File: src/rtl/alu_result_tx.sv
// Buffers ALU result words in a small FIFO and hands them to a consumer over a valid/ready handshake.
// Optional macro ALU_RESULT_TX_PARITY_EN adds an even-parity bit per entry and the EX_ALU_PAR output.
module alu_result_tx #(
  parameter int DATA_WIDTH = 8,
  parameter int FIFO_DEPTH = 4
) (
  input  logic                  CLK,
  input  logic                  RST,
  input  logic [DATA_WIDTH-1:0] RES_IN,
  input  logic                  RES_IN_VLD,
  output logic                  RES_IN_RDY,
  output logic [DATA_WIDTH-1:0] EX_ALU,
  output logic                  EX_ALU_VLD,
  input  logic                  EX_ALU_RDY,
  output logic [15:0]           TX_COUNT,
  output logic                  DROP
`ifdef ALU_RESULT_TX_PARITY_EN
  ,
  output logic                  EX_ALU_PAR
`endif
);

  localparam int PTR_W = $clog2(FIFO_DEPTH);
  localparam int CNT_W = PTR_W + 1;
`ifdef ALU_RESULT_TX_PARITY_EN
  localparam int PAR_W = 1;
`else
  localparam int PAR_W = 0;
`endif
  localparam int ENTRY_W = DATA_WIDTH + PAR_W;
  localparam logic [CNT_W-1:0] DEPTH_C = CNT_W'(FIFO_DEPTH);
  localparam logic [CNT_W-1:0] ONE_C = CNT_W'(1);

  typedef enum logic [1:0] {
    IDLE = 2'd0,
    SEND = 2'd1,
    FULL = 2'd2
  } state_t;

  state_t             state_q;
  logic [ENTRY_W-1:0] mem_q [FIFO_DEPTH];
  logic [PTR_W-1:0]   wrPtr_q, wrPtr_d;
  logic [PTR_W-1:0]   rdPtr_q, rdPtr_d;
  logic [CNT_W-1:0]   count_q, count_d;
  logic [CNT_W-1:0]   remaining;
  logic [ENTRY_W-1:0] exEntry_q, exEntry_d;
  logic               exVld_q;
  logic [15:0]        txCount_q;
  logic               drop_q;
  logic [ENTRY_W-1:0] entryIn;
  logic               push;
  logic               pop;

`ifdef ALU_RESULT_TX_PARITY_EN
  assign entryIn = {^RES_IN, RES_IN};
`else
  assign entryIn = RES_IN;
`endif

  assign RES_IN_RDY = (count_q < DEPTH_C);
  assign push       = RES_IN_VLD && RES_IN_RDY;
  assign pop        = exVld_q && EX_ALU_RDY;

  // The output register always holds the oldest entry; a push into an empty
  // (or just-emptied) buffer bypasses the array so it shows up one cycle later.
  always_comb begin
    remaining = pop  ? count_q - 1'b1 : count_q;
    count_d   = push ? remaining + 1'b1 : remaining;
    rdPtr_d   = pop  ? rdPtr_q + 1'b1 : rdPtr_q;
    wrPtr_d   = push ? wrPtr_q + 1'b1 : wrPtr_q;
    if (count_d == '0) begin
      exEntry_d = '0;
    end else if (remaining == '0) begin
      exEntry_d = entryIn;
    end else begin
      exEntry_d = mem_q[rdPtr_d];
    end
  end

  always_ff @(posedge CLK) begin
    if (RST) begin
      state_q   <= IDLE;
      wrPtr_q   <= '0;
      rdPtr_q   <= '0;
      count_q   <= '0;
      exEntry_q <= '0;
      exVld_q   <= 1'b0;
      txCount_q <= '0;
      drop_q    <= 1'b0;
    end else begin
      if (push) begin
        mem_q[wrPtr_q] <= entryIn;
      end
      wrPtr_q   <= wrPtr_d;
      rdPtr_q   <= rdPtr_d;
      count_q   <= count_d;
      exEntry_q <= exEntry_d;
      exVld_q   <= (count_d != '0);
      if (pop) begin
        txCount_q <= txCount_q + 16'd1;
      end
      if (RES_IN_VLD && !RES_IN_RDY) begin
        drop_q <= 1'b1;
      end
      case (state_q)
        IDLE: if (push) state_q <= SEND;
        SEND: begin
          if (pop && !push && count_q == ONE_C) begin
            state_q <= IDLE;
          end else if (push && !pop && count_q == DEPTH_C - ONE_C) begin
            state_q <= FULL;
          end
        end
        FULL: if (pop) state_q <= SEND;
        default: state_q <= IDLE;
      endcase
    end
  end

  assign EX_ALU     = exEntry_q[DATA_WIDTH-1:0];
  assign EX_ALU_VLD = exVld_q;
  assign TX_COUNT   = txCount_q;
  assign DROP       = drop_q;
`ifdef ALU_RESULT_TX_PARITY_EN
  assign EX_ALU_PAR = exEntry_q[DATA_WIDTH];
`endif

endmodule

File: config.mk
export PLATFORM = asap7
export DESIGN_NAME = alu_result_tx
export DESIGN_NICKNAME = d
export VERILOG_FILES = /design/src/rtl/alu_result_tx.sv
export SDC_FILE = /design/constraint.sdc
export NUM_CORES = 1
export LEC_CHECK = 0
export ABC_CLOCK_PERIOD_IN_PS = 540
export BUFFER_PORTS_ARGS = -buffer_cell BUFx3_ASAP7_75t_R
export CORE_ASPECT_RATIO = 1.4
export CORE_UTILIZATION = 35
export CORNER = WC
export CTS_CLUSTER_DIAMETER = 8
export DETAILED_ROUTE_END_ITERATION = 10
export PLACE_DENSITY = 0.6
export SYNTH_ARGS = -nofsm -noshare
export SYNTH_HDL_FRONTEND = slang
export SYNTH_SLANG_ARGS = --single-unit
File: constraint.sdc
# times in ps, capacitances in fF
create_clock -name CLK -period 540 [get_ports CLK]
set_input_delay 108 -clock CLK [delete_from_list [all_inputs] [get_ports CLK]]
set_output_delay 108 -clock CLK [all_outputs]
set_load 1 [all_outputs]
File: asap7_excerpts/config.mk
# From asap7/config.mk (excerpt)
# A value set with ?= is a default, which the design's own settings replace.
export DONT_USE_CELLS          = *x1p*_ASAP7* *xp*_ASAP7*
export DONT_USE_CELLS          += SDF* ICG*
export MIN_ROUTING_LAYER       ?= M2
export MIN_CLK_ROUTING_LAYER   ?= M4
export MAX_ROUTING_LAYER       ?= M7
File: asap7_excerpts/tech.lef
# From asap7/lef/asap7_tech_1x_201209.lef (excerpt)
LAYER M1
  TYPE ROUTING ;
  DIRECTION VERTICAL ;
  PITCH 0.036 ;
  WIDTH 0.018 ;
END M1
LAYER M2
  TYPE ROUTING ;
  DIRECTION HORIZONTAL ;
  WIDTH 0.018 ;
  PITCH 0.045 0.036 ;
END M2
LAYER M3
  TYPE ROUTING ;
  DIRECTION VERTICAL ;
  PITCH 0.036 ;
  WIDTH 0.018 ;
END M3
LAYER M4
  TYPE ROUTING ;
  DIRECTION HORIZONTAL ;
  PITCH 0.048 ;
  WIDTH 0.024 ;
END M4
LAYER M5
  TYPE ROUTING ;
  DIRECTION VERTICAL ;
  PITCH 0.048 ;
  WIDTH 0.024 ;
END M5
LAYER M6
  TYPE ROUTING ;
  DIRECTION HORIZONTAL ;
  PITCH 0.064 ;
  WIDTH 0.032 ;
END M6
LAYER M7
  TYPE ROUTING ;
  DIRECTION VERTICAL ;
  PITCH 0.064 ;
  WIDTH 0.032 ;
  TYPE ROUTING ;
  DIRECTION VERTICAL ;
END M7
# From asap7/lef/asap7sc7p5t_28_R_1x_220121a.lef (excerpt)
SITE asap7sc7p5t
  CLASS CORE ;
  SIZE 0.054 BY 0.270 ;
END asap7sc7p5t
File: asap7_excerpts/setRC.tcl
# From asap7/setRC.tcl (excerpt)
# kohm/um and fF/um, for estimates until the routed wires are extracted.
set_layer_rc -layer M2 -resistance 4.62311E-02 -capacitance 1.84542E-01
set_layer_rc -layer M3 -resistance 3.63251E-02 -capacitance 1.53955E-01
set_layer_rc -layer M4 -resistance 2.03083E-02 -capacitance 1.89434E-01
set_layer_rc -layer M5 -resistance 1.93005E-02 -capacitance 1.71593E-01
set_layer_rc -layer M6 -resistance 1.18619E-02 -capacitance 1.76146E-01
set_layer_rc -layer M7 -resistance 1.25311E-02 -capacitance 1.47030E-01
set_wire_rc -signal -resistance 3.23151E-02 -capacitance 1.73323E-01
set_wire_rc -clock -resistance 5.13971E-02 -capacitance 1.44549E-01
File: asap7_excerpts/cells.lib
/* Excerpt of the cell library that the flow read, with its values unchanged. It holds, for a
   selection of cell families, the type with the most instances after synthesis of run 1. Some cells
   of the worst setup path after layout of run 1 are included. Some of that path's arcs have their
   delay table, with only the index points near the path's slews and loads. Of an arc's conditions,
   only those that set its delay on the path are kept. Further tables are examples, with their first
   few index points only. All files have the units and conditions of the first. Other cells,
   attributes and tables are omitted. */
/* asap7/lib/NLDM/asap7sc7p5t_AO_RVT_SS_nldm_211120.lib.gz */
library (asap7sc7p5t_AO_RVT_SS_nldm_211120) {
  delay_model : table_lookup;
  capacitive_load_unit (1,ff);
  leakage_power_unit : "1pW";
  time_unit : "1ps";
  voltage_unit : "1V";
  input_threshold_pct_fall : 50;
  input_threshold_pct_rise : 50;
  nom_temperature : 100;
  nom_voltage : 0.63;
  output_threshold_pct_fall : 50;
  output_threshold_pct_rise : 50;
  slew_lower_threshold_pct_fall : 10;
  slew_lower_threshold_pct_rise : 10;
  slew_upper_threshold_pct_fall : 90;
  slew_upper_threshold_pct_rise : 90;
  operating_conditions (PVT_0P63V_100C) {
    process : 1;
    temperature : 100;
    voltage : 0.63;
  }
  lu_table_template (delay_template_7x7_x1) {
    variable_1 : input_net_transition;
    variable_2 : total_output_net_capacitance;
  }
  cell (AOI211x1_ASAP7_75t_R) {
    area : 0.17496;
    pin (Y) {
      direction : output;
      function : "(!A1 * !B * !C) + (!A2 * !B * !C)";
      timing () {
        related_pin : "B";
        timing_sense : negative_unate;
        timing_type : combinational;
        when : "(!A1 * A2 * !C)";
        cell_fall (delay_template_7x7_x1) {
          index_1 ("20, 40, 80");
          index_2 ("0.72, 1.44");
          values ( \
            "16.5387, 20.1726", \
            "22.6223, 27.4032", \
            "31.2695, 37.7163" \
          );
        }
      }
    }
    pin (A1) {
      direction : input;
      capacitance : 0.760731;
      rise_capacitance : 0.758134;
      fall_capacitance : 0.760731;
    }
    pin (A2) {
      direction : input;
      capacitance : 0.842862;
      rise_capacitance : 0.833361;
      fall_capacitance : 0.842862;
    }
    pin (B) {
      direction : input;
      capacitance : 0.820116;
      rise_capacitance : 0.811382;
      fall_capacitance : 0.820116;
    }
    pin (C) {
      direction : input;
      capacitance : 0.904409;
      rise_capacitance : 0.904409;
      fall_capacitance : 0.901558;
    }
  }
}
/* asap7/lib/NLDM/asap7sc7p5t_INVBUF_RVT_SS_nldm_220122.lib.gz */
library (asap7sc7p5t_INVBUF_RVT_SS_nldm_211120) {
  lu_table_template (delay_template_7x7_x1) {
    variable_1 : input_net_transition;
    variable_2 : total_output_net_capacitance;
  }
  cell (BUFx2_ASAP7_75t_R) {
    area : 0.0729;
    pin (Y) {
      direction : output;
      function : "A";
      timing () {
        related_pin : "A";
        timing_sense : positive_unate;
        timing_type : combinational;
        cell_rise (delay_template_7x7_x1) {
          index_1 ("20, 40, 80, 160");
          index_2 ("1.44, 2.88, 5.76, 11.52");
          values ( \
            "29.897, 35.1704, 44.8399, 63.53", \
            "36.702, 41.9959, 51.6744, 70.2806", \
            "46.8935, 52.3365, 62.1418, 80.8792", \
            "60.9308, 66.7068, 76.5867, 95.437" \
          );
        }
      }
    }
    pin (A) {
      direction : input;
      capacitance : 0.5065;
      rise_capacitance : 0.5065;
      fall_capacitance : 0.506375;
    }
  }
  cell (INVx1_ASAP7_75t_R) {
    area : 0.04374;
    leakage_power () {
      value : 707.158;
    }
    pin (Y) {
      direction : output;
      function : "!A";
    }
    pin (A) {
      direction : input;
      capacitance : 0.578766;
      rise_capacitance : 0.578766;
      fall_capacitance : 0.578112;
    }
  }
}
/* asap7/lib/NLDM/asap7sc7p5t_OA_RVT_SS_nldm_211120.lib.gz */
library (asap7sc7p5t_OA_RVT_SS_nldm_211120) {
  lu_table_template (delay_template_7x7_x1) {
    variable_1 : input_net_transition;
    variable_2 : total_output_net_capacitance;
  }
  cell (OA211x2_ASAP7_75t_R) {
    area : 0.11664;
    pin (Y) {
      direction : output;
      function : "(A1 * B * C) + (A2 * B * C)";
      timing () {
        related_pin : "C";
        timing_sense : positive_unate;
        timing_type : combinational;
        when : "(A1 * A2 * B)";
        cell_fall (delay_template_7x7_x1) {
          index_1 ("10, 20");
          index_2 ("1.44, 2.88, 5.76");
          values ( \
            "56.8892, 63.1709, 73.0247", \
            "60.2558, 66.5479, 76.3532" \
          );
        }
      }
    }
    pin (A1) {
      direction : input;
      capacitance : 0.452518;
      rise_capacitance : 0.450054;
      fall_capacitance : 0.452518;
    }
    pin (A2) {
      direction : input;
      capacitance : 0.481403;
      rise_capacitance : 0.481403;
      fall_capacitance : 0.480953;
    }
    pin (B) {
      direction : input;
      capacitance : 0.364942;
      rise_capacitance : 0.364942;
      fall_capacitance : 0.359935;
    }
    pin (C) {
      direction : input;
      capacitance : 0.375156;
      rise_capacitance : 0.375156;
      fall_capacitance : 0.368269;
    }
  }
  cell (OA21x2_ASAP7_75t_R) {
    area : 0.10206;
    leakage_power () {
      value : 2495.68;
    }
    pin (Y) {
      direction : output;
      function : "(A1 * B) + (A2 * B)";
    }
    pin (A1) {
      direction : input;
      capacitance : 0.513005;
      rise_capacitance : 0.508331;
      fall_capacitance : 0.513005;
    }
    pin (A2) {
      direction : input;
      capacitance : 0.542924;
      rise_capacitance : 0.542924;
      fall_capacitance : 0.542145;
    }
    pin (B) {
      direction : input;
      capacitance : 0.531608;
      rise_capacitance : 0.531608;
      fall_capacitance : 0.525547;
    }
  }
}
/* asap7/lib/NLDM/asap7sc7p5t_SEQ_RVT_SS_nldm_220123.lib */
library (asap7sc7p5t_SEQ_RVT_SS_nldm_220123) {
  lu_table_template (delay_template_7x7) {
    variable_1 : input_net_transition;
    variable_2 : total_output_net_capacitance;
  }
  power_lut_template (passive_power_template_7x1) {
    variable_1 : input_transition_time;
  }
  cell (DFFHQNx1_ASAP7_75t_R) {
    area : 0.2916;
    leakage_power () {
      value : 3148.24;
    }
    pin (QN) {
      direction : output;
      function : "IQN";
      timing () {
        related_pin : "CLK";
        timing_sense : non_unate;
        timing_type : rising_edge;
        cell_rise (delay_template_7x7) {
          index_1 ("20, 40");
          index_2 ("1.44, 2.88, 5.76");
          values ( \
            "82.0118, 94.5251, 115.641", \
            "88.81, 101.323, 122.435" \
          );
        }
      }
    }
    pin (CLK) {
      direction : input;
      capacitance : 0.446638;
      rise_capacitance : 0.446567;
      fall_capacitance : 0.446638;
      internal_power () {
        when : "(!D * !QN)";
        fall_power (passive_power_template_7x1) {
          index_1 ("5, 10");
          values ( \
            "0.451302, 0.449199" \
          );
        }
      }
    }
    pin (D) {
      direction : input;
      capacitance : 0.524726;
      rise_capacitance : 0.524726;
      fall_capacitance : 0.518657;
    }
    ff (IQN,IQNN) {
      clocked_on : "CLK";
      next_state : "!D";
    }
  }
}
/* asap7/lib/NLDM/asap7sc7p5t_SIMPLE_RVT_SS_nldm_211120.lib.gz */
library (asap7sc7p5t_SIMPLE_RVT_SS_nldm_211120) {
  lu_table_template (delay_template_7x7_x1) {
    variable_1 : input_net_transition;
    variable_2 : total_output_net_capacitance;
  }
  cell (AND3x1_ASAP7_75t_R) {
    area : 0.08748;
    pin (Y) {
      direction : output;
      function : "(A * B * C)";
      timing () {
        related_pin : "B";
        timing_sense : positive_unate;
        timing_type : combinational;
        cell_rise (delay_template_7x7_x1) {
          index_1 ("20, 40, 80");
          index_2 ("0.72, 1.44");
          values ( \
            "37.3614, 43.2361", \
            "42.0792, 47.922", \
            "49.7232, 55.8127" \
          );
        }
      }
    }
    pin (A) {
      direction : input;
      capacitance : 0.548668;
      rise_capacitance : 0.547046;
      fall_capacitance : 0.548668;
    }
    pin (B) {
      direction : input;
      capacitance : 0.511133;
      rise_capacitance : 0.511133;
      fall_capacitance : 0.501984;
    }
    pin (C) {
      direction : input;
      capacitance : 0.510343;
      rise_capacitance : 0.510343;
      fall_capacitance : 0.499426;
    }
  }
  cell (NAND2x1_ASAP7_75t_R) {
    area : 0.08748;
    leakage_power () {
      value : 1019.9;
    }
    pin (Y) {
      direction : output;
      function : "(!A) + (!B)";
    }
    pin (A) {
      direction : input;
      capacitance : 0.924899;
      rise_capacitance : 0.924899;
      fall_capacitance : 0.89242;
    }
    pin (B) {
      direction : input;
      capacitance : 0.924444;
      rise_capacitance : 0.924352;
      fall_capacitance : 0.924444;
    }
  }
  cell (OR3x1_ASAP7_75t_R) {
    area : 0.08748;
    pin (Y) {
      direction : output;
      function : "(A) + (B) + (C)";
      timing () {
        related_pin : "A";
        timing_sense : positive_unate;
        timing_type : combinational;
        cell_rise (delay_template_7x7_x1) {
          index_1 ("80, 160");
          index_2 ("1.44, 2.88, 5.76");
          values ( \
            "42.1131, 51.5927, 70.1864", \
            "51.9287, 61.4441, 80.0881" \
          );
        }
      }
      timing () {
        related_pin : "C";
        timing_sense : positive_unate;
        timing_type : combinational;
        cell_fall (delay_template_7x7_x1) {
          index_1 ("40, 80");
          index_2 ("0.72, 1.44, 2.88");
          values ( \
            "49.9615, 55.4759, 64.4735", \
            "55.8616, 61.5917, 70.8082" \
          );
        }
      }
    }
    pin (A) {
      direction : input;
      capacitance : 0.549179;
      rise_capacitance : 0.549179;
      fall_capacitance : 0.548439;
    }
    pin (B) {
      direction : input;
      capacitance : 0.510903;
      rise_capacitance : 0.504309;
      fall_capacitance : 0.510903;
    }
    pin (C) {
      direction : input;
      capacitance : 0.511424;
      rise_capacitance : 0.50249;
      fall_capacitance : 0.511424;
    }
  }
}
== Word level (Yosys, flattened, before mapping) ==
Memory sizes are Yosys's and may differ from the RTL's.
Index checks and enable logic that the tools add are counted.

* Add/sub/neg operators: 5
* Magnitude comparators: 1
* Multiplexer cells: 7
* Reduce and logical (&&, ||, !) cells: 8

{| class="wikitable"
|+ Operators by type and width
! cell !! number
|-
| $add A16 B1 Y16 const B || 1
|-
| $mux W8 || 1
|-
| $logic_not A3 Y1 || 2
|-
| $mux W3 || 2
|-
| $add A2 B1 Y2 const B || 2
|-
| $add A3 B1 Y3 const B || 1
|-
| $logic_and A1 B1 Y1 || 3
|-
| $lt A3 B3 Y1 const B || 1
|-
| $mux W1 || 3
|-
| $reduce_bool A3 Y1 || 1
|-
| $sub A3 B1 Y3 const B || 1
|-
| $mux W2 || 1
|-
| $reduce_or A2 Y1 || 1
|-
| $logic_not A1 Y1 || 1
|}

* Bits in registers: 33
* RAM bits: 32
* Bits of input ports: 12
* Output and inout bits: 27
* Logic and storage cells: 29
* Memories: 1

{| class="wikitable"
|+ Memories
! name !! depth !! bits a word !! read ports !! clocked after Yosys merged registers in !! wr ports !! RTL line !! text
|-
| mem_q || 4 || 8 || 1 || 0 || 1 || 41 || <nowiki>logic [ENTRY_W-1:0] mem_q [FIFO_DEPTH];</nowiki>
|}

== Depth between registers and ports, before layout ==
Gate-level depths: netlist of run 1.

* Word-level depth: 6
* Gate-level depth with buffers: 9
* Depth with buffers taken out: 6

== Least setup slack after synthesis of run 1 ==
Ideal clock, no wire load.

* Path kind: input to register
* From: input port EX_ALU_RDY
* To: register txCount_q[15], in the netlist TX_COUNT[15]
* Library setup time: 30.0 ps
* Arrival time: 452.1 ps
* Required time: 510.0 ps
* Path slack: 57.9 ps
* Stages: 6
* Path buffers: 0
* Cell sequence: INVx2 -> OR5x1 -> OR5x1 -> OR4x1 -> OR3x1 -> NAND2x1

* Word-level cells in the longest chain between the ends: 1

{| class="wikitable"
|+ Ends and longest elaborated chain
! what !! RTL line !! text
|-
| from (decl) || 14 || <nowiki>input logic EX_ALU_RDY,</nowiki>
|-
| $logic_and A1 B1 Y1 || 62 || <nowiki>assign pop = exVld_q && EX_ALU_RDY;</nowiki>
|-
| to (signal assigned) || 100 || <nowiki>txCount_q <= txCount_q + 16'd1;</nowiki>
|-
| to (decl) || 48 || <nowiki>logic [15:0] txCount_q;</nowiki>
|}

No other way between the ends.
A chain may end at the register's enable or synchronous reset.

== Final worst setup path of run 1 ==
* From: register exVld_q, in the netlist EX_ALU_VLD
* To: register exEntry_q[3], in the netlist EX_ALU[3]

* Word-level cells in the longest chain between the ends: 6
* Elaborated cells between the ends (all ways): 10
* Those cells by class: add/sub (1); mux (4); reduce/logical (4); memory (1)

{| class="wikitable"
|+ Ends and longest elaborated chain
! what !! RTL line !! text
|-
| from (decl) || 47 || <nowiki>logic exVld_q;</nowiki>
|-
| from (signal assigned) || 98 || <nowiki>exVld_q <= (count_d != '0);</nowiki>
|-
| $logic_and A1 B1 Y1 * || 62 ||
|-
| $mux W3 || 67 || <nowiki>remaining = pop ? count_q - 1'b1 : count_q;</nowiki>
|-
| $add A3 B1 Y3 || 68 || <nowiki>count_d = push ? remaining + 1'b1 : remaining;</nowiki>
|-
| $mux W3 || 68 ||
|-
| $logic_not A3 Y1 || 71 || <nowiki>if (count_d == '0) begin</nowiki>
|-
| $reduce_or A2 Y1 (no source line) || - ||
|-
| to (signal assigned) || 97 || <nowiki>exEntry_q <= exEntry_d;</nowiki>
|-
| to (decl) || 46 || <nowiki>logic [ENTRY_W-1:0] exEntry_q, exEntry_d;</nowiki>
|}

Every way passes the cells marked *; elsewhere a longest branch is shown, timed or not.

== The excerpt's cells in the synthesized netlist of run 1 ==
{| class="wikitable"
|+ Cells by type
! cell type !! number !! area of all instances (um^2)
|-
| DFFHQNx1 || 65 || 18.954
|-
| NAND2x1 || 38 || 3.324
|-
| OA21x2 || 35 || 3.572
|-
| INVx1 || 33 || 1.443
|-
| AND3x1 || 26 || 2.274
|-
| BUFx2 || 22 || 1.604
|-
| OR3x1 || 19 || 1.662
|-
| AOI211x1 || 14 || 2.449
|-
| OA211x2 || 10 || 1.166
|-
| other types (14) || 60 || 6.707
|-
| all cells || 322 || 43.157
|}

== Cell delays on the worst setup path of the routed design of run 1 ==
Loads are pin plus wire capacitance. Wire resistance can move a delay away from a plain table lookup.

* Path kind: register to register
* Launch clock arrival: 89.8 ps

{| class="wikitable"
|+ Arcs
! cell type !! timing arc !! edge in and out !! input wire delay (ps) !! input transition (ps) !! output load (fF) !! arc delay (ps) !! output arrival (ps)
|-
| DFFHQNx1 || CLK -> QN || rise -> rise || 0.0 || 33.2 || 4.88 || 113.4 || 203.2
|-
| OR3x1 || A -> Y || rise -> rise || 0.4 || 88.7 || 4.16 || 60.8 || 264.3
|-
| BUFx2 || A -> Y || rise -> rise || 0.4 || 66.7 || 5.60 || 57.9 || 322.6
|-
| BUFx2 || A -> Y || rise -> rise || 0.6 || 47.7 || 5.98 || 54.0 || 377.2
|-
| AND3x1 || B -> Y || rise -> rise || 0.9 || 49.8 || 1.07 || 46.8 || 424.9
|-
| AOI211x1 || B -> Y || rise -> fall || 0.1 || 26.1 || 0.61 || 17.8 || 442.8
|-
| OR3x1 || C -> Y || fall -> fall || 0.0 || 51.9 || 0.54 || 50.3 || 493.1
|-
| OA211x2 || C -> Y || fall -> fall || 0.0 || 18.4 || 0.75 || 56.7 || 549.9
|}

* Arrival time: 549.9 ps
* Required time: 627.6 ps
* Path slack: 77.7 ps

==> results of run 1 <==
[report_power, final]
group | leakage [nW] | total [mW] | internal [mW] | switching, mW
logic | 392 | 0.116 | 0.0684 | 0.0468
clock network | 38.9 | 0.0957 | 0.0531 | 0.0426
registers | 193 | 0.192 | 0.169 | 0.0226
total | 624 | 0.403 | 0.291 | 0.112
[cells by family after synthesis]
kind of cell,share of synthesized area
and+or+nand+nor,0.237
AOI/OAI and AO/OA,0.201
DFF,0.439
buffers and inverters,0.0780
xor gates and xnor gates,0.0449
[path summary, 6_finish.rpt]
path                         startpoint               endpoint  slack, ps  depth (start not counted)
setup / recovery  EX_ALU_VLD$_SDFF_PP0_   EX_ALU[3]$_SDFF_PP0_         78                          7
hold / removal                      RST      DROP$_SDFFE_PP0P_         41                          2
setup reg to reg  EX_ALU_VLD$_SDFF_PP0_   EX_ALU[3]$_SDFF_PP0_         78                          7
hold reg to reg   mem_q[3][6]$_DFFE_PP_  mem_q[3][6]$_DFFE_PP_         97                          2
[synth_stat cells]
master / number / area (um^2)
XOR2x2: 1 / 0.160
INVx1: 33 / 1.44
OR2x2: 2 / 0.175
NAND2x1: 38 / 3.32
BUFx3: 3 / 0.262
OAI21x1: 9 / 1.05
AO21x1: 5 / 0.437
OA21x2: 35 / 3.57
XNOR2x1: 1 / 0.175
NOR2x1: 3 / 0.262
OR3x1: 19 / 1.66
AOI211x1: 14 / 2.45
NAND2x2: 1 / 0.146
OA211x2: 10 / 1.17
NAND3x1: 1 / 0.160
AND2x2: 12 / 1.05
DFFHQNx1: 65 / 19.0
BUFx2: 22 / 1.60
XNOR2x2: 10 / 1.60
AND3x1: 26 / 2.27
OR4x1: 8 / 0.816
INVx2: 1 / 0.0583
OR5x1: 3 / 0.350
[layout make-up]
cell class,count,area share
Sequential cell,65,0.378
Timing Repair Buffer,46,0.0780
Clock buffer,12,0.0352
Inverter,34,0.0300
Tap cell,96,0.0559
Multi-Input combinational cell,198,0.416
Clock inverter,4,0.00698
[layer usage]
layer	global-route usage	part of all wire	routed length, um	vias to the layer above
M4	0.0193	0.068	52	31
M6	0	0	0	0
M5	0.0246	0.034	26	0
M7	0	0	0	-
M2	0.117	0.38	293	1496
M3	0.116	0.51	392	93
M1	-	-	-	1140
[layout by cell type, fill, tap and decap left out, types with 10 or more instances in the layout]
cell,count
OR3x1,19
INVx1,33
XNOR2x2,10
OA211x2,10
AND2x2,12
DFFHQNx1,65
BUFx3,38
NAND2x1,38
OA21x2,35
AND3x1,26
AOI211x1,14
[state kept, by name (all words and copies together), names as in the netlist]
signal and flops:
DROP 1, EX_ALU 8, EX_ALU_VLD 1, TX_COUNT 16, count_q 3, mem_q 32
rdPtr_q 2, wrPtr_q 2
[metrics by stage]
step / util / hold slack, ps / worst slack, ps / power, mW / cells
finish: 0.414 / 41.2 / 77.7 / 0.403 / 455
global route: 0.414 / 36.2 / 62.4 / 0.417 / 455
CTS: 0.414 / 38.1 / 77.1 / 0.406 / 455
detailed placement: 0.396 / 96.2 / 41.0 / 0.312 / 439
global placement: 0.396 / 96.1 / 42.9 / 0.312 / 439
floorplan: - / 93.6 / 57.9 / 0.296 / 322
[critical path: cells and delay by family, from the launching register on]
| family | cells | cell delay (ps) |
|---|---|---|
| buf+inv | 2 | 112 |
| compound gates | 2 | 74 |
| simple gates | 3 | 158 |
| flops | 1 | 113 |
==> impl_metrics.py, run 1 <==
metrics = {
    "run_status": {
        "status": "complete, no violations",
    },
    "critical_path": {
        "cpMaxStageDelayCell": "DFFHQNx1",
        "crit_fanout": 8,
        "critPathKind": "register to register",
        "crit_path_start_kind": "register",
        "arrival_ps": 550,
        "path_cells": "OR3x1 > BUFx2 > BUFx2 > AND3x1 > AOI211x1 > OR3x1 > OA211x2",
        "worst_path_largest_cell_delay_ps": 113,
        "cp-end-kind": "register",
        "crit_required_ps": 628,
    },
    "cells_and_area": {
        "diodes": 0,
        "fillers": 625,
        "seqCellArea_um2": 19.0,
        "design_area_um2": 50.1,
        "synthToLayoutAreaGrowth_pct": 16.1,
        "final_nets": 366,
        "multi_input_comb_area_um2": 20.8,
        "drive_above_1_share": 0.373,
    },
    "floorplan": {
        "num_rows": 48,
        "dieArea_um2": 172,
        "die_w_um": 11.4,
        "io_pins": 39,
        "fp.dieH_um": 15.1,
        "fp.coreArea_um2": 121,
        "start_util": 0.356,
    },
    "timing": {
        "grt_setup_unrepaired": "no",
        "report.final.hold_viol_count": 0,
        "period_share": 0.856,
        "worst_pin_slew_ps": 239,
        "final_max_slew_viol_count": 0,
        "finalSetupTns_ps": 0,
        "finalSetupViolCount": 0,
        "relSlewSlack": 0.253,
        "fmax_mhz": 2160,
        "fin_worst_skew_ps": 6.85,
        "fin_crit_ps": 462,
    },
    "global_route": {
        "grt_overflow_total": 0,
        "grt_max_degree": 17,
        "grt_pass1_wl_um": 1230,
        "grt_pass1_vias": 2714,
        "grt_use_total": 0.0569,
    },
    "drt": {
        "wl_per_cell_um": 1.68,
        "vias": 2760,
        "viasPerCell": 6.07,
        "dr.pass1.iters": 2,
        "wirelength_um": 764,
        "first_iter_violations": 83,
        "drt.antenna.violating_nets": 0,
        "drc": 0,
    },
    "power": {
        "irDropWorstVdd_uv": 1910,
        "p_leak_nw": 624,
        "powerDensity_mw_per_mm2": 8050,
    },
    "synth": {
        "syn_area_um2": 43.2,
        "yosys_warnings": 1,
        "synth_cells": 322,
        "avgSynthCellArea_um2": 0.134,
        "syn-num-nets": 334,
        "ys_types": 23,
        "ys_seq_area_frac": 0.439,
        "synth_seq_cells": 65,
    },
    "run": {
        "maxCapViolCount": 0,
    },
    "clock_tree": {
        "clock_sinks": 65,
        "postCtsSetupBuffers": 0,
        "cts_inserted_buffers": 9,
        "cts_tree": "done",
        "h-tree-depth": 3,
        "path_clk_slew_ps": 33,
        "clk_latency_ps": 92,
        "cts-resized-gates": 0,
        "cts_buffer_depth": 2,
        "postCtsHoldBufs": 0,
        "cts-root-buf": "BUFx4",
    },
    "placed_design": {
        "placed_cell_area_um2": 48.0,
        "dp_hpwl_um": 533,
        "place_congestion": 0.497,
        "port_buffers": 38,
    },
    "worst_hold_path": {
        "hp-class": "input port to register",
    },
}
Note: power is estimated with default switching activity, not from simulation.
==> run 2: changes to the inputs <==
--- a/config.mk
+++ b/config.mk
@@ -5,7 +5,8 @@
 export SDC_FILE = /design/constraint.sdc
 export NUM_CORES = 1
 export LEC_CHECK = 0
-export ABC_CLOCK_PERIOD_IN_PS = 540
+export ABC_AREA = 1
+export ABC_CLOCK_PERIOD_IN_PS = 470
 export BUFFER_PORTS_ARGS = -buffer_cell BUFx3_ASAP7_75t_R
 export CORE_ASPECT_RATIO = 1.4
 export CORE_UTILIZATION = 35
@@ -16,3 +17,4 @@
 export SYNTH_ARGS = -nofsm -noshare
 export SYNTH_HDL_FRONTEND = slang
 export SYNTH_SLANG_ARGS = --single-unit
+export TNS_END_PERCENT = 30
==> constraint.sdc (replaced) <==
# times in ps, capacitances in fF
create_clock -name CLK -period 470 [get_ports CLK]
set_input_delay 94 -clock CLK [delete_from_list [all_inputs] [get_ports CLK]]
set_output_delay 94 -clock CLK [all_outputs]
set_load 1 [all_outputs]
==> impl_metrics.py, run 2 <==
metrics = {
    "timing": {
        "grt_setup_unrepaired": "no",
        "finalSetupViolCount": 0,
        "fin_worst_skew_ps": 5.82,
        "fin_crit_ps": 420,
        "final_max_slew_viol_count": 0,
        "report.final.hold_viol_count": 0,
        "period_share": 0.893,
        "fmax_mhz": 2380,
        "finalSetupTns_ps": 0,
        "relSlewSlack": 0.535,
        "worst_pin_slew_ps": 149,
    },
    "synth": {
        "synthSimpleGateAreaFrac": 0.338,
        "yosysMostFrequentCell": "NOR2x1",
        "syn-num-nets": 415,
        "synthTopCellsByArea": "DFFHQNx1 (38%), NOR2x1 (13%), AO21x1 (6.2%)",
        "ys_types": 27,
        "synth_comb_area_leader": "simple AND/OR/NAND/NOR gates",
        "synth_seq_cells": 65,
        "syn_area_um2": 49.3,
        "synthFlopType": "DFFHQNx1",
        "synthTopCellsByCount": "NOR2x1 (72), DFFHQNx1 (65), INVx1 (53)",
        "ys_seq_area_frac": 0.384,
        "synth_compound_area_frac": 0.178,
        "yosysTopAreaCell": "DFFHQNx1",
        "synth_xor_area_frac": 0.0130,
        "synth_fa_ha_area_frac": 0,
        "synth_cells": 403,
        "yosys_warnings": 1,
        "netlist.area_leader.share": 0.384,
        "synthArstFlopShare": 0,
        "avgSynthCellArea_um2": 0.122,
    },
    "floorplan": {
        "dieArea_um2": 193,
        "fp.coreArea_um2": 138,
        "start_util": 0.359,
        "num_rows": 51,
        "fp.dieH_um": 16.0,
        "die_w_um": 12.0,
        "io_pins": 39,
    },
    "critical_path": {
        "worst_path_largest_cell_delay_ps": 109,
        "arrival_ps": 503,
        "r2r_cells": 8,
        "critPathKind": "register to register",
        "worst_r2r_endpoint": "EX_ALU[2]$_SDFF_PP0_",
        "cp-end-kind": "register",
        "crit_required_ps": 554,
        "path_cells": "INVx3 > NAND2x2 > XOR2x2 > NOR2x1 > OAI21x1 > NAND2x1 > AOI21x1 > NOR2x2",
        "path_buf_inv": 1,
        "crit_fanout": 16,
        "crit_path_start_kind": "register",
        "cpMaxStageDelayCell": "XOR2x2",
        "r2r_start": "EX_ALU_VLD$_SDFF_PP0_",
        "crit_family": "simple AND/OR/NAND/NOR gates",
        "rrSetupSlack_ps": 50,
    },
    "cells_and_area": {
        "synthToLayoutAreaGrowth_pct": 15.2,
        "top_register": "mem_q",
        "final_nets": 460,
        "largest_reg_flops": 32,
        "final_cell_mix": "NOR2x1 (72), DFFHQNx1 (65), INVx1 (53)",
        "diodes": 0,
        "final_common_cell": "NOR2x1",
        "layoutNonFillerInstCount": 555,
        "fillers": 688,
        "drive_above_1_share": 0.236,
    },
    "power": {
        "p_comb_frac": 0.415,
        "powerDensity_mw_per_mm2": 10000,
        "p_int_mw": 0.366,
        "seqPwrFrac": 0.420,
        "p_leak_nw": 668,
        "irDropWorstVdd_uv": 2120,
        "clock_power_share": 0.165,
        "switching_share": 0.356,
        "p_sw_mw": 0.202,
    },
    "clock_tree": {
        "cts_buffer_depth": 2,
        "path_clk_slew_ps": 32,
        "postCtsHoldBufs": 0,
        "clock_sinks": 65,
        "cts-resized-gates": 0,
        "h-tree-depth": 3,
        "clk_latency_ps": 90,
        "cts_tree": "done",
        "cts-root-buf": "BUFx4",
        "postCtsSetupBuffers": 0,
        "cts_inserted_buffers": 9,
    },
    "drt": {
        "vias": 3177,
        "wl_per_cell_um": 1.65,
        "dr.pass1.iters": 3,
        "drt.antenna.violating_nets": 0,
        "first_iter_violations": 156,
        "drc": 0,
        "viasPerCell": 5.72,
        "wirelength_um": 916,
    },
    "worst_hold_path": {
        "hp-class": "input port to register",
        "holdPathEnd": "TX_COUNT[15]$_SDFFE_PP0P_",
        "hold_depth": 2,
        "min_from": "RST",
    },
    "global_route": {
        "grt_pass1_wl_um": 1550,
        "grt_overflow_total": 0,
        "grt_max_degree": 18,
        "grt_pass1_vias": 3275,
        "grt_use_total": 0.0623,
    },
    "placed_design": {
        "place_congestion": 0.534,
        "dp_hpwl_um": 701,
        "dp_cells": 539,
        "port_buffers": 38,
    },
    "run": {
        "maxCapViolCount": 0,
    },
    "run_status": {
        "status": "complete, no violations",
    },
}
-- run 2: final cells by class --
cell class,count,area (um^2),area share
clock buffer,15,1.66,0.0292
sequential,65,19.0,0.333
timing repair buffer,52,4.42,0.0777
clock inverter,1,0.0729,0.00128
multi-input combinational,262,26.1,0.459
inverter,58,2.67,0.0469
tap,102,2.97,0.0523
-- run 2: kinds of logic after synthesis --
family,Yosys count
simple gates,173
compound gates,85
buf+inv,76
flops,65
xor+xnor,4
-- run 2: per-layer routing --
layer,share of wire,track usage,routed length [um],vias to the layer above
M1,-,-,-,1368
M2,0.38,0.131,349,1684
M3,0.53,0.132,490,100
M4,0.051,0.0180,47,25
M5,0.032,0.0211,29,0
M6,0,0,0,0
M7,0,0,0,-
-- run 2: power by group through the flow --
stage	clock network (mW)	registers [mW]	logic [mW]
floorplan	0	0.242	0.202
global placement	0	0.245	0.237
detailed placement	0	0.245	0.238
CTS	0.0954	0.239	0.239
global route	0.0999	0.242	0.251
finish	0.0939	0.239	0.236
-- run 2: stage by stage --
step	util	setup slack (ps)	hold WS (ps)	power, mW	cell area, um^2
after global placement	0.401	39.9	88.9	0.482	55.1
after floorplan	-	59.4	85.2	0.443	49.3
final	0.413	50.4	30.0	0.569	56.9
after CTS	0.413	45.6	28.1	0.574	56.9
after detailed placement	0.401	33.8	89.2	0.482	55.1
after global routing	0.413	29.3	24.8	0.593	56.9
-- run 2: worst max path at each step --
stage | startpoint | to | depth (start not counted)
after floorplan | EX_ALU_VLD$_SDFF_PP0_ | EX_ALU[0]$_SDFF_PP0_ | 9
after global placement | EX_ALU_RDY | EX_ALU[6]$_SDFF_PP0_ | 10
after detailed placement | EX_ALU_RDY | EX_ALU[6]$_SDFF_PP0_ | 10
after CTS | EX_ALU_VLD$_SDFF_PP0_ | EX_ALU[2]$_SDFF_PP0_ | 8
after global routing | EX_ALU_VLD$_SDFF_PP0_ | EX_ALU[1]$_SDFF_PP0_ | 8
final | EX_ALU_VLD$_SDFF_PP0_ | EX_ALU[2]$_SDFF_PP0_ | 8
==> run 3: changes to the inputs <==
--- a/config.mk
+++ b/config.mk
@@ -6,7 +6,7 @@
 export NUM_CORES = 1
 export LEC_CHECK = 0
 export ABC_AREA = 1
-export ABC_CLOCK_PERIOD_IN_PS = 470
+export ABC_CLOCK_PERIOD_IN_PS = 500
 export BUFFER_PORTS_ARGS = -buffer_cell BUFx3_ASAP7_75t_R
 export CORE_ASPECT_RATIO = 1.4
 export CORE_UTILIZATION = 35
==> constraint.sdc (replaced) <==
# times in ps, capacitances in fF
create_clock -name CLK -period 500 [get_ports CLK]
set_input_delay 100 -clock CLK [delete_from_list [all_inputs] [get_ports CLK]]
set_output_delay 100 -clock CLK [all_outputs]
set_load 1 [all_outputs]
==> impl_metrics.py, run 3 (synthesized netlist as in run 2, its figures left out) <==
metrics = {
    "cells_and_area": {
        "synthToLayoutAreaGrowth_pct": 15.0,
        "diodes": 0,
        "final_util": 0.413,
        "design_area_um2": 56.8,
        "final_common_cell": "NOR2x1",
        "top_register": "mem_q",
        "final_cell_mix": "NOR2x1 (72), DFFHQNx1 (65), INVx1 (53)",
        "final_nets": 457,
        "largest_reg_flops": 32,
        "layoutNonFillerInstCount": 552,
        "drive_above_1_share": 0.231,
    },
    "timing": {
        "final_max_slew_viol_count": 0,
        "fin_crit_ps": 424,
        "finalSetupViolCount": 0,
        "period_share": 0.848,
        "worst_pin_slew_ps": 143,
        "fmax_mhz": 2360,
        "relSlewSlack": 0.552,
        "fin_worst_skew_ps": 5.54,
        "grt_setup_unrepaired": "no",
        "finalSetupTns_ps": 0,
        "final.setup.worst_slack_ps": 75.9,
        "report.final.hold_viol_count": 0,
    },
    "clock_tree": {
        "postCtsSetupBuffers": 0,
        "clock_sinks": 65,
        "cts_buffer_depth": 2,
        "postCtsHoldBufs": 0,
        "h-tree-depth": 3,
        "cts_tree": "done",
        "clk_latency_ps": 90,
        "path_clk_slew_ps": 32,
        "cts-resized-gates": 0,
        "cts_inserted_buffers": 9,
        "cts-root-buf": "BUFx4",
    },
    "floorplan": {
        "io_pins": 39,
        "dieArea_um2": 193,
        "num_rows": 51,
        "fp.coreArea_um2": 138,
        "die_w_um": 12.0,
        "fp.dieH_um": 16.0,
        "start_util": 0.359,
    },
    "drt": {
        "wl_per_cell_um": 1.55,
        "drt.antenna.violating_nets": 0,
        "vias": 3145,
        "drc": 0,
        "viasPerCell": 5.70,
        "dr.pass1.iters": 3,
        "first_iter_violations": 39,
        "wirelength_um": 857,
    },
    "global_route": {
        "grt_max_degree": 19,
        "grt_use_total": 0.0571,
        "grt_pass1_vias": 3056,
        "grt_overflow_total": 0,
        "grt_pass1_wl_um": 1430,
    },
    "power": {
        "p_leak_nw": 665,
        "p_sw_mw": 0.186,
        "p_comb_frac": 0.403,
        "switching_share": 0.347,
        "p_int_mw": 0.350,
        "irDropWorstVdd_uv": 1660,
        "clock_power_share": 0.176,
        "powerDensity_mw_per_mm2": 9460,
        "seqPwrFrac": 0.421,
    },
    "placed_design": {
        "placed_cell_area_um2": 54.9,
        "dp_cells": 536,
        "port_buffers": 38,
        "place_congestion": 0.541,
        "dp_slack_ps": 45.6,
        "dp_hpwl_um": 648,
    },
    "critical_path": {
        "path_buf_inv": 0,
        "worst_r2r_endpoint": "EX_ALU[5]$_SDFF_PP0_",
        "path_cells": "NOR2x2 > NOR2x2 > NOR2x2 > NOR2x1 > OAI21x1 > OAI21x1 > NOR2x2 > NOR2x2",
        "crit_required_ps": 581,
        "critPathKind": "register to register",
        "r2r_start": "EX_ALU_VLD$_SDFF_PP0_",
        "crit_fanout": 9,
        "arrival_ps": 506,
        "cp-end-kind": "register",
        "cpMaxStageDelayCell": "DFFHQNx1",
        "crit_top_cell": "NOR2x2",
        "worst_path_largest_cell_delay_ps": 104,
        "rrSetupSlack_ps": 76,
        "crit_path_start_kind": "register",
        "r2r_cells": 8,
        "crit_family": "simple AND/OR/NAND/NOR gates",
    },
    "worst_hold_path": {
        "min_from": "RST",
        "hp-class": "input port to register",
        "hold_depth": 2,
        "holdPathEnd": "TX_COUNT[15]$_SDFFE_PP0P_",
    },
    "run": {
        "maxCapViolCount": 0,
    },
    "run_status": {
        "status": "complete, no violations",
    },
}
run 3: cell types whose count changed in the layout (fill, tap and decap cells not counted), sizes merged:
cell	delta
BUF	-2
INV	-1
run 3: layout make-up:
class                   count  area [um^2]
well taps                 102         2.97
clock buffers              16         1.91
multi-input cells         262         26.1
fillers                   728         80.8
repair buffers             49         4.14
inverters                  58         2.67
flip-flops and latches     65         19.0
run 3: worst max path at each step:
stage                               start              endpoint  cells past startpoint
global placement               EX_ALU_RDY  EX_ALU[6]$_SDFF_PP0_                     10
floorplan           EX_ALU_VLD$_SDFF_PP0_  EX_ALU[0]$_SDFF_PP0_                      9
global route        EX_ALU_VLD$_SDFF_PP0_  EX_ALU[5]$_SDFF_PP0_                      8
finish              EX_ALU_VLD$_SDFF_PP0_  EX_ALU[5]$_SDFF_PP0_                      8
detailed placement             EX_ALU_RDY  EX_ALU[5]$_SDFF_PP0_                     10
CTS                 EX_ALU_VLD$_SDFF_PP0_  EX_ALU[5]$_SDFF_PP0_                      8
run 3: routing by layer:
| metal | wire length [um] | vias to the layer above | track usage |
|---|---|---|---|
| M7 | 0 | - | 0 |
| M6 | 0 | 0 | 0 |
| M3 | 435 | 103 | 0.116 |
| M1 | - | 1362 | - |
| M2 | 337 | 1652 | 0.123 |
| M5 | 29 | 0 | 0.0194 |
| M4 | 55 | 28 | 0.0190 |
run 3: per-stage QoR:
| stage | hold WS (ps) | power, mW |
|---|---|---|
| after floorplan | 85.2 | 0.417 |
| after global placement | 88.2 | 0.448 |
| after detailed placement | 88.7 | 0.449 |
| after CTS | 34.0 | 0.541 |
| after global routing | 29.8 | 0.558 |
| final | 35.1 | 0.537 |
run 3: worst register-to-register path: cells and delay by family (launching register included):
family	cells	stage delay (ps)
compound gates	2	56
flops	1	104
simple gates	6	257
run 3: power by group through the flow:
stage          clock network (mW)  registers (mW)  logic (mW)
2_1_floorplan                   0           0.227       0.190
4_1_cts                    0.0960           0.226       0.219
5_1_grt                     0.100           0.229       0.229
6_report                   0.0946           0.226       0.216
3_3_place_gp                    0           0.231       0.217
3_5_place_dp                    0           0.231       0.218
